<file path="config.mk">
export PLATFORM = ihp-sg13g2
export DESIGN_NAME = up_wishbone_classic_master
export DESIGN_NICKNAME = d
export VERILOG_FILES = /design/src/rtl/up_wishbone_classic_master_pkg.sv /design/src/rtl/up_wishbone_classic_master_timeout.sv /design/src/rtl/up_wishbone_classic_master.sv
export SDC_FILE = /design/constraint.sdc
export NUM_CORES = 1
export LEC_CHECK = 0
export BUFFER_PORTS_ARGS = -buffer_cell sg13g2_buf_2
export CAP_MARGIN = 25
export CORE_UTILIZATION = 60
export CTS_CLUSTER_SIZE = 7
export DETAILED_ROUTE_END_ITERATION = 10
export PLACE_DENSITY = 0.88
export SYNTH_ARGS = -nofsm -noshare
export SYNTH_HDL_FRONTEND = slang
export SYNTH_SLANG_ARGS = --single-unit
</file>
<file path="constraint.sdc">
create_clock -name clk -period 2.9 [get_ports clk]
set_clock_uncertainty 0.2 [all_clocks]
set_input_delay 0.725 -clock clk [delete_from_list [all_inputs] [get_ports clk]]
set_output_delay 0.725 -clock clk [all_outputs]
set_load 0.02 [all_outputs]
</file>
<file path="src/rtl/up_wishbone_classic_master_pkg.sv">
// up_wishbone_classic_master_pkg: shared FSM encoding and Wishbone classic constants.
package up_wishbone_classic_master_pkg;

    typedef enum logic [1:0] {
        ST_IDLE,
        ST_READ,
        ST_WRITE
    } state_e;

    localparam logic [2:0] WB_CTI_CLASSIC = 3'b000;
    localparam logic [1:0] WB_BTE_LINEAR  = 2'b00;

endpackage

</file>
<file path="src/rtl/up_wishbone_classic_master_timeout.sv">
// up_wb_timeout: bus watchdog, flags a transfer whose strobe has waited TIMEOUT_CYCLES cycles.
module up_wb_timeout #(
    parameter int unsigned TIMEOUT_CYCLES = 256
) (
    input  logic clk,
    input  logic rstn,
    input  logic start,
    input  logic active,
    input  logic hit,
    output logic expired
);

    localparam int CW = (TIMEOUT_CYCLES == 0) ? 1 : $clog2(TIMEOUT_CYCLES + 1);

    logic [CW-1:0] cnt_q, cnt_d;

    always_comb begin
        cnt_d = cnt_q;
        if (start)
            cnt_d = '0;
        else if (active && !hit)
            cnt_d = cnt_q + CW'(1);
    end

    always_ff @(posedge clk) begin
        if (!rstn)
            cnt_q <= '0;
        else
            cnt_q <= cnt_d;
    end

    // Fires on the edge where the count would reach TIMEOUT_CYCLES, so stb stays up exactly that long
    assign expired = (TIMEOUT_CYCLES != 0) && active && !hit && (cnt_q == CW'(TIMEOUT_CYCLES - 1));

endmodule

</file>
<file path="src/rtl/up_wishbone_classic_master.sv">
// up_wishbone_classic_master: issues single uP read/write requests as Wishbone classic master cycles.
module up_wishbone_classic_master
    import up_wishbone_classic_master_pkg::*;
#(
    parameter int unsigned ADDRESS_WIDTH  = 32,
    parameter int unsigned BUS_WIDTH      = 4,
    parameter int unsigned TIMEOUT_CYCLES = 256
) (
    input  logic                     clk,
    input  logic                     rstn,
    input  logic                     up_rreq,
    output logic                     up_rack,
    input  logic [ADDRESS_WIDTH-1:0] up_raddr,
    output logic [BUS_WIDTH*8-1:0]   up_rdata,
    input  logic                     up_wreq,
    output logic                     up_wack,
    input  logic [ADDRESS_WIDTH-1:0] up_waddr,
    input  logic [BUS_WIDTH*8-1:0]   up_wdata,
    output logic                     bus_err,
    output logic                     m_wb_cyc,
    output logic                     m_wb_stb,
    output logic                     m_wb_we,
    output logic [ADDRESS_WIDTH-1:0] m_wb_addr,
    output logic [BUS_WIDTH*8-1:0]   m_wb_data_o,
    output logic [BUS_WIDTH-1:0]     m_wb_sel,
    output logic [2:0]               m_wb_cti,
    output logic [1:0]               m_wb_bte,
    input  logic                     m_wb_ack,
    input  logic [BUS_WIDTH*8-1:0]   m_wb_data_i,
    input  logic                     m_wb_err
);

    localparam int DW = BUS_WIDTH * 8;

    state_e                   state_q, state_d;
    logic                     rpend_q, rpend_d, wpend_q, wpend_d;
    logic [ADDRESS_WIDTH-1:0] raddr_q, raddr_d, waddr_q, waddr_d;
    logic [DW-1:0]            wdata_q, wdata_d;
    logic                     cyc_q, cyc_d, we_q, we_d;
    logic [ADDRESS_WIDTH-1:0] addr_q, addr_d;
    logic [DW-1:0]            dato_q, dato_d, rdata_q, rdata_d;
    logic                     rack_q, rack_d, wack_q, wack_d, bus_err_q, bus_err_d;
    logic                     r_acc, w_acc, r_pend, w_pend, hit, expired, term, term_err, start;
    logic [ADDRESS_WIDTH-1:0] r_addr, w_addr;
    logic [DW-1:0]            w_data;

    up_wb_timeout #(.TIMEOUT_CYCLES(TIMEOUT_CYCLES)) u_timeout (
        .clk     (clk),
        .rstn    (rstn),
        .start   (start),
        .active  (cyc_q),
        .hit     (hit),
        .expired (expired)
    );

    always_comb begin
        // A request pulse may start the bus in the same edge it is accepted, bypassing the pending flop
        r_acc     = up_rreq && !rpend_q && state_q != ST_READ;
        w_acc     = up_wreq && !wpend_q && state_q != ST_WRITE;
        r_pend    = rpend_q || r_acc;
        w_pend    = wpend_q || w_acc;
        r_addr    = rpend_q ? raddr_q : up_raddr;
        w_addr    = wpend_q ? waddr_q : up_waddr;
        w_data    = wpend_q ? wdata_q : up_wdata;
        hit       = m_wb_ack || m_wb_err;
        term_err  = m_wb_err || expired;
        term      = hit || expired;
        state_d   = state_q;
        rpend_d   = r_pend;
        wpend_d   = w_pend;
        raddr_d   = r_acc ? up_raddr : raddr_q;
        waddr_d   = w_acc ? up_waddr : waddr_q;
        wdata_d   = w_acc ? up_wdata : wdata_q;
        cyc_d     = cyc_q;
        we_d      = we_q;
        addr_d    = addr_q;
        dato_d    = dato_q;
        rack_d    = 1'b0;
        wack_d    = 1'b0;
        rdata_d   = rdata_q;
        bus_err_d = bus_err_q;
        start     = 1'b0;
        if (state_q == ST_IDLE) begin
            if (w_pend) begin
                state_d = ST_WRITE;
                wpend_d = 1'b0;
                cyc_d   = 1'b1;
                we_d    = 1'b1;
                addr_d  = w_addr;
                dato_d  = w_data;
                start   = 1'b1;
            end else if (r_pend) begin
                state_d = ST_READ;
                rpend_d = 1'b0;
                cyc_d   = 1'b1;
                we_d    = 1'b0;
                addr_d  = r_addr;
                start   = 1'b1;
            end
        end else if (term) begin
            state_d   = ST_IDLE;
            cyc_d     = 1'b0;
            we_d      = 1'b0;
            rack_d    = state_q == ST_READ;
            wack_d    = state_q == ST_WRITE;
            rdata_d   = (state_q == ST_READ) ? (term_err ? '0 : m_wb_data_i) : rdata_q;
            bus_err_d = bus_err_q || term_err;
        end
    end

    always_ff @(posedge clk) begin
        if (!rstn) begin
            state_q   <= ST_IDLE;
            rpend_q   <= 1'b0;
            wpend_q   <= 1'b0;
            raddr_q   <= '0;
            waddr_q   <= '0;
            wdata_q   <= '0;
            cyc_q     <= 1'b0;
            we_q      <= 1'b0;
            addr_q    <= '0;
            dato_q    <= '0;
            rack_q    <= 1'b0;
            wack_q    <= 1'b0;
            rdata_q   <= '0;
            bus_err_q <= 1'b0;
        end else begin
            state_q   <= state_d;
            rpend_q   <= rpend_d;
            wpend_q   <= wpend_d;
            raddr_q   <= raddr_d;
            waddr_q   <= waddr_d;
            wdata_q   <= wdata_d;
            cyc_q     <= cyc_d;
            we_q      <= we_d;
            addr_q    <= addr_d;
            dato_q    <= dato_d;
            rack_q    <= rack_d;
            wack_q    <= wack_d;
            rdata_q   <= rdata_d;
            bus_err_q <= bus_err_d;
        end
    end

    assign up_rack     = rack_q;
    assign up_wack     = wack_q;
    assign up_rdata    = rdata_q;
    assign bus_err     = bus_err_q;
    assign m_wb_cyc    = cyc_q;
    assign m_wb_stb    = cyc_q;
    assign m_wb_we     = we_q;
    assign m_wb_addr   = addr_q;
    assign m_wb_data_o = dato_q;
    assign m_wb_sel    = {BUS_WIDTH{1'b1}};
    assign m_wb_cti    = WB_CTI_CLASSIC;
    assign m_wb_bte    = WB_BTE_LINEAR;

endmodule
</file>
==> flow_summary.ini, run 1 <==
[run_status]
run_status = finished, final reports clean

[cts]
cts_root_buf = buf_8
ctsResizeCount = 0
cts_inserted_buffers = 39
path_clk_slew_ps = 20
h-tree-depth = 3
postCtsSetupRepairBufs = 0
ctsHoldBuffers = 0
cts_tree = built
clkLatencyLatePin_ps = 290
cts_sinks = 209
clock_path_buffers = 3

[synthesis]
ys_seq_area_share_pct = 53.6
ys_ff_latch = 209
synth.cell_area_um2 = 19100
yosysUniqueCellTypes = 32
syn_area_per_cell_um2 = 17.3
synth_cells = 1107
synth_warnings = 1
synthFlopType = dfrbpq_1

[cells_and_area]
final_cell_mix = 236 x buf_2, 213 x tiehi, 209 x dfrbpq_1
syn_to_final_growth_pct = 28.0
layout_commonest_cell = buf_2
final_nets = 1757
num_antenna_cells = 0
drive_gt1_share_pct = 17.4
final_cells = 1624

[detailed_routing]
route.metal4.wl_um = 1610
wl_metal2_um = 23200
avgViaCountPerCell = 5.85
routed-via-count = 9501
drtPass1Iterations = 4
dr_wl_metal3_um = 18100
initialDrtViolationCount = 530
wl_per_cell_um = 26.4
ant_nets = 0
top_layer = Metal4
routed_wl_um = 42900
drc_errors = 0

[setup_path]
path_cells = and4_1, nand4_1, a21oi_2, buf_1, buf_1, and2_1
path_class = reg2reg
endpoint_kind = flop
cp.arrival_ps = 1950
crit_fanout = 8
slowest_delay_ps = 380
path_common_cell = buf_1
worstSetupStartpointType = flop
slowest_stage = nand4_1
crit_required_ps = 2870

[place]
dp_cells = 1582
place.gp.congestion = 0.546
port_buffers = 235
pre_cts_ws_ps = 690
hpwl_um = 32700

[floorplanning]
io_pins = 245
die_h_um = 213
dieWidth_um = 213
dieArea_um2 = 45600
core_area_um2 = 31000
n_tap_cell = 0
start_util_pct = 61.7
num_rows = 46

[sta]
fin_setup_tns_ps = 0
tightestPinTransition_ps = 416
fin_crit_sh_pct = 68.4
relSlewSlack_pct = 83.4
hold_violations = 0
finalSetupViolCount = 0
rsz0062_at_grt = no
timing.fmax_mhz = 504
drv_fanout = 0
hold_slack_ps = 87.9
setup_ws_ps = 917
drv_slew = 0
min_period_ps = 1980

[global_route]
antenna_found_initial = 0
grt_usage_pct = 12.3
grt_max_degree = 9
first_global_vias = 9602
gr-total-overflow = 0
grt_pass1_wl_um = 66100

[power_and_ir_drop]
p_leak_nw = 588
peakVddDrop_v = 0.00457
powerDensity_nw_per_um2 = 334

[worst_hold_path]
hp-class = reg2reg

[run]
drv_cap = 0
## worst paths after layout
kind / start / endpoint / slack [ps] / cells past startpoint
min reg2reg: m_wb_data_o[18] / m_wb_data_o[18] / 90 / 2
min: m_wb_data_o[18] / m_wb_data_o[18] / 90 / 2
max reg2reg: m_wb_cyc / up_rack / 920 / 6
max: m_wb_cyc / up_rack / 920 / 6
## power breakdown
part	internal [W]	switching, W	total (W)
clock network	0.00183	0.000888	0.00272
logic	0.000455	0.000644	0.00110
registers	0.00425	0.0000987	0.00435
## per-layer routing
metal	vias up	global-route usage [%]
Metal2	4399	31.8
Metal5	-	0
Metal3	289	18.4
Metal1	4813	-
Metal4	0	0.330
## cells in the mapped netlist, types with 3 or more instances
master	number	area (µm²)
nor2b_1	3	27.2
o21ai_1	68	617
nand2_1	104	755
xor2_1	7	102
nand3_1	4	36.3
or2_1	3	27.2
nor2_1	12	87.1
mux2_1	96	1740
nor3_1	98	889
dfrbpq_1	209	10200
a21oi_1	165	1500
inv_1	35	191
buf_1	77	559
buf_8	7	165
buf_2	33	299
nand4_1	37	403
and2_1	35	318
a22oi_1	32	347
nand2b_1	66	599
## cell families (layout without fill, tap and decap cells)
kind of cell              Yosys count  count (layout)  share of synthesized area (%)
and+or+nand+nor                   369             369                           16.9
AOI/OAI and AO/OA                 267             267                           13.0
DFF                               209             209                           53.6
buffers and inverters             155             456                           6.54
muxes                              96              96                           9.12
xor gates and xnor gates            9               9                          0.684
other                               2             218                         0.0760
## registers in the layout, summed over array words and instances (netlist names)
signal / count
up_rack: 1
raddr_q: 32
wpend_q: 1
wdata_q: 32
m_wb_data_o: 32
u_timeout.cnt_q: 9
rpend_q: 1
m_wb_addr: 32
up_rdata: 32
state_q: 2
m_wb_cyc: 1
waddr_q: 32
bus_err: 1
up_wack: 1
## through the flow
stage / instance area (µm²) / util, % / total power (W)
global route: 24500 / 79.0 / 0.00840
CTS: 24500 / 79.0 / 0.00816
detailed placement: 22800 / 73.6 / 0.00544
global placement: 22800 / 73.6 / 0.00541
finish: 24500 / 79.0 / 0.00816
floorplan: 20700 / - / 0.00507
## final cells by class
| class | count | area (µm²) |
|---|---|---|
| Sequential cell | 209 | 10200 |
| Multi-Input combinational cell | 741 | 7600 |
| Fill cell | 1206 | 6510 |
| Timing Repair Buffer | 378 | 3170 |
| Clock buffer | 41 | 1660 |
| Tie cell | 218 | 1580 |
| Inverter | 36 | 198 |
| Clock inverter | 1 | 5.44 |
## critical path: cells and delay by family (launching register included)
family | cells | cell delay, ps
buf+inv | 2 | 400
simple gates | 3 | 780
compound gates | 1 | 220
flops | 1 | 260
Note: power is estimated with default switching activity, not from simulation.
==> inputs of run 2 (changes only) <==
Settings changed: CORE_UTILIZATION 60 to 55, PLACE_DENSITY 0.88 to 0.82.
Clock period 2.9 ns to 2 ns, I/O delays scaled along.
==> flow_summary.ini, run 2 (synthesized netlist as in run 1, its figures left out) <==
[power_and_ir_drop]
powerDensity_nw_per_um2 = 479
peakVddDrop_v = 0.00867
p_leak_nw = 718

[detailed_routing]
drtPass1Iterations = 5
wl_per_cell_um = 25.0
ant_nets = 0
initialDrtViolationCount = 479
avgViaCountPerCell = 5.57
routed-via-count = 9153
routed_wl_um = 41100
drc_errors = 0

[sta]
relSlewSlack_pct = 85.5
finalSetupViolCount = 0
timing.fmax_mhz = 603
tightestPinTransition_ps = 363
hold_violations = 0
min_period_ps = 1660
rsz0062_at_grt = no
drv_fanout = 0
fin_setup_tns_ps = 0
drv_slew = 0
fin_crit_sh_pct = 82.9

[cts]
clkLatencyLatePin_ps = 290
path_clk_slew_ps = 20
postCtsSetupRepairBufs = 0
ctsResizeCount = 0
cts_sinks = 209
cts_inserted_buffers = 39
cts_root_buf = buf_8
h-tree-depth = 3
cts_tree = built
clock_path_buffers = 3
ctsHoldBuffers = 0

[place]
hpwl_um = 32600
place.gp.congestion = 0.551
port_buffers = 235

[cells_and_area]
final_nets = 1776
num_antenna_cells = 0
syn_to_final_growth_pct = 29.5
multiInputGateArea_um2 = 7600
regArea_um2 = 10200
fill_cells = 1539
fin_util_pct = 73.4
drive_gt1_share_pct = 18.5
layout_commonest_cell = buf_2
final_cell_mix = 248 x buf_2, 213 x tiehi, 209 x dfrbpq_1

[setup_path]
r2r_slack_ps = 340
crit_required_ps = 1960
endpoint_kind = flop
crit_fanout = 8
path_class = reg2reg
worstSetupStartpointType = flop
cp.arrival_ps = 1620

[global_route]
grt_max_degree = 9
use_metal3_pct = 17.1
metal2_usage_pct = 27.5
gr-total-overflow = 0
grt_usage_pct = 10.9
busiest_layer = Metal2
grt_pass1_wl_um = 63300
first_global_vias = 9477
grtUsagemetal4_pct = 0.0180
antenna_found_initial = 0

[floorplanning]
core_area_um2 = 33700
die_h_um = 221
io_pins = 245
n_tap_cell = 0
dieWidth_um = 221
dieArea_um2 = 49000
start_util_pct = 56.7
num_rows = 48

[worst_hold_path]
hp-class = reg2reg

[run_status]
run_status = finished, final reports clean

[run]
drv_cap = 0
==> run 2: worst paths after layout <==
| check | from | to | cells past startpoint |
|---|---|---|---|
| worst min-delay path | m_wb_data_o[17] | m_wb_data_o[17] | 2 |
| worst max register to register | m_wb_cyc | up_rdata[10] | 7 |
| worst min register to register | m_wb_data_o[17] | m_wb_data_o[17] | 2 |
| worst max-delay path | m_wb_cyc | up_rdata[10] | 7 |
==> run 2: power breakdown <==
part | total (W) | internal, W | switching (W)
Clock | 0.00392 | 0.00265 | 0.00127
Combinational | 0.00163 | 0.000709 | 0.000923
Sequential | 0.00631 | 0.00616 | 0.000144
==> run 2: layout make-up <==
class                      count  area share (%)
sequential                   209            41.4
multi-input combinational    741            30.7
timing repair buffer         397            14.0
clock buffer                  41            6.72
tie                          218            6.39
inverter                      36           0.799
clock inverter                 1          0.0220
==> run 2: worst max-delay path: stages, from the launching register on <==
cell,delay (ps)
dfrbpq_1,250
and4_1,260
nand4_1,190
buf_1,160
buf_1,150
buf_1,160
nand4_1,90
o21ai_1,60
==> run 2: metrics by stage <==
stage / worst slack [ps] / area, µm² / total power [W] / hold WS, ps / cells
floorplan: 522 / 20700 / 0.00736 / 82.7 / 1323
global placement: 226 / 23100 / 0.00791 / 81.7 / 1601
detailed placement: 198 / 23100 / 0.00796 / 84.2 / 1601
CTS: 337 / 24700 / 0.0119 / 91.1 / 1643
global route: 203 / 24700 / 0.0122 / 101 / 1643
finish: 342 / 24700 / 0.0119 / 90.7 / 1643
==> run 2: metal layers <==
layer	wire [µm]	share of wire (%)
Metal2	21900	53
Metal3	18100	44
Metal4	1110	2.7
Metal5	0	0
==> inputs of run 3 (changes only) <==
Settings changed: CORE_UTILIZATION 55 to 50, PLACE_DENSITY 0.82 to 0.78.
Clock period 2 ns to 1.4 ns, I/O delays scaled along.
==> flow_summary.ini, run 3 (synthesized netlist as in run 1, its figures left out) <==
[run_status]
run_status = finished, final reports clean

[global_route]
gr-total-overflow = 0
grt_usage_pct = 10.5
first_global_vias = 9664
antenna_found_initial = 0
grt_max_degree = 9
grt_pass1_wl_um = 66200

[sta]
drv_slew = 0
hold_slack_ps = 38.7
tightestPinTransition_ps = 259
fin_crit_sh_pct = 94.7
min_period_ps = 1330
finalSetupViolCount = 0
setup_ws_ps = 74.3
drv_fanout = 0
hold_violations = 0
timing.fmax_mhz = 754
relSlewSlack_pct = 89.7

[floorplanning]
num_rows = 51
n_tap_cell = 0
core_area_um2 = 37600
start_util_pct = 50.8
dieArea_um2 = 53100
dieWidth_um = 230
die_h_um = 230
io_pins = 245

[power_and_ir_drop]
clockPowerShare_pct = 32.7
powerDensity_nw_per_um2 = 670
p_leak_nw = 928
seq_power_share_pct = 52.1
power_switching_w = 0.00344
power.internal_w = 0.0139
power_w = 0.0173
peakVddDrop_v = 0.0146
switching_share_pct = 19.9
combPwrFrac_pct = 15.2

[detailed_routing]
routed-via-count = 9212
drtPass1Iterations = 4
avgViaCountPerCell = 5.50
ant_nets = 0
drc_errors = 0
routed_wl_um = 42800
initialDrtViolationCount = 535
wl_per_cell_um = 25.6

[cts]
cts_tree = built
cts_inserted_buffers = 39
ctsHoldBuffers = 0
cts_root_buf = buf_8
path_clk_slew_ps = 20
clkLatencyLatePin_ps = 290
h-tree-depth = 3
clock_path_buffers = 3
cts_sinks = 209

[place]
place.gp.congestion = 0.569
port_buffers = 235
pre_cts_ws_ps = -228
place_area_um2 = 24100
hpwl_um = 33700

[worst_hold_path]
hp-class = in2reg

[cells_and_area]
final_cell_mix = 272 x buf_2, 213 x tiehi, 205 x dfrbpq_1
num_antenna_cells = 0
final_area_um2 = 25800
final_nets = 1805
drive_gt1_share_pct = 23.3
fin_util_pct = 68.8
layout_commonest_cell = buf_2
syn_to_final_growth_pct = 35.3

[setup_path]
path_cells = and3_2, nand4_1, buf_1, a21oi_2, buf_8, buf_1, and2_1
cp.arrival_ps = 1290
slowest_stage = dfrbpq_1
path_buf_inv = 3
endpoint_kind = flop
crit_required_ps = 1370
worstSetupStartpointType = flop
path_common_cell = buf_1
critPathTopFamily = simple AND/OR/NAND/NOR gates
slowest_delay_ps = 210
crit_fanout = 7
path_class = reg2reg

[run]
drv_cap = 0
## run 3: cell count changes in the layout (fill, tap and decap cells not counted), moves of 4 or more
cell | before | now
buf_4 | 4 | 14
buf_1 | 139 | 93
dfrbpq_1 | 209 | 205
buf_2 | 248 | 272
dfrbpq_2 | 0 | 4
buf_8 | 15 | 59
## run 3: timing repair
action                                  in CTS  in global routing
resized for setup                            3                  9
endpoints found under the setup margin       8                 97
setup buffers                                0                  1
pin swaps                                    0                  2
## run 3: final timing paths
check | from | slack, ps | cells after the start | end
worst min-delay path | up_wdata[4] | 40 | 3 | wdata_q[4]
worst max register to register | u_timeout.cnt_q[3] | 70 | 7 | up_rack
worst min register to register | m_wb_data_o[20] | 90 | 2 | m_wb_data_o[20]
worst max-delay path | u_timeout.cnt_q[3] | 70 | 7 | up_rack
## run 3: layer usage
| layer | track usage (%) | vias up | wire (µm) |
|---|---|---|---|
| Metal2 | 26.3 | 4098 | 22800 |
| Metal5 | 0 | - | 0 |
| Metal3 | 16.6 | 196 | 19100 |
| Metal4 | 0.00815 | 0 | 945 |
| Metal1 | - | 4918 | - |
## run 3: cell type report
type,count,area [µm²]
clock buffers,44,1690
clock inverters,1,5.44
repair buffers,426,4500
fillers,1732,11700
inverters,36,198
flip-flops and latches,209,10200
tie cells,218,1580
multi-input cells,741,7620
## run 3: worst min-delay path: cells and delay by family
kind | cells | cell delay, ps
simple gates | 1 | 30
buf+inv | 1 | 60
compound gates | 1 | 50
## run 3: stage by stage
stage	cells	TNS [ps]
after global placement	1628	-2040
after global routing	1675	-10.0
after detailed placement	1629	-7950
final	1675	0
after CTS	1674	0
after floorplan	1323	0
## run 3: power groups by stage
| stage | registers [W] | clock network [W] | logic, W |
|---|---|---|---|
| after floorplan | 0.00918 | 0 | 0.00133 |
| after global placement | 0.00906 | 0 | 0.00254 |
| after detailed placement | 0.00907 | 0 | 0.00260 |
| after CTS | 0.00902 | 0.00570 | 0.00262 |
| after global routing | 0.00906 | 0.00594 | 0.00288 |
| final | 0.00902 | 0.00567 | 0.00264 |
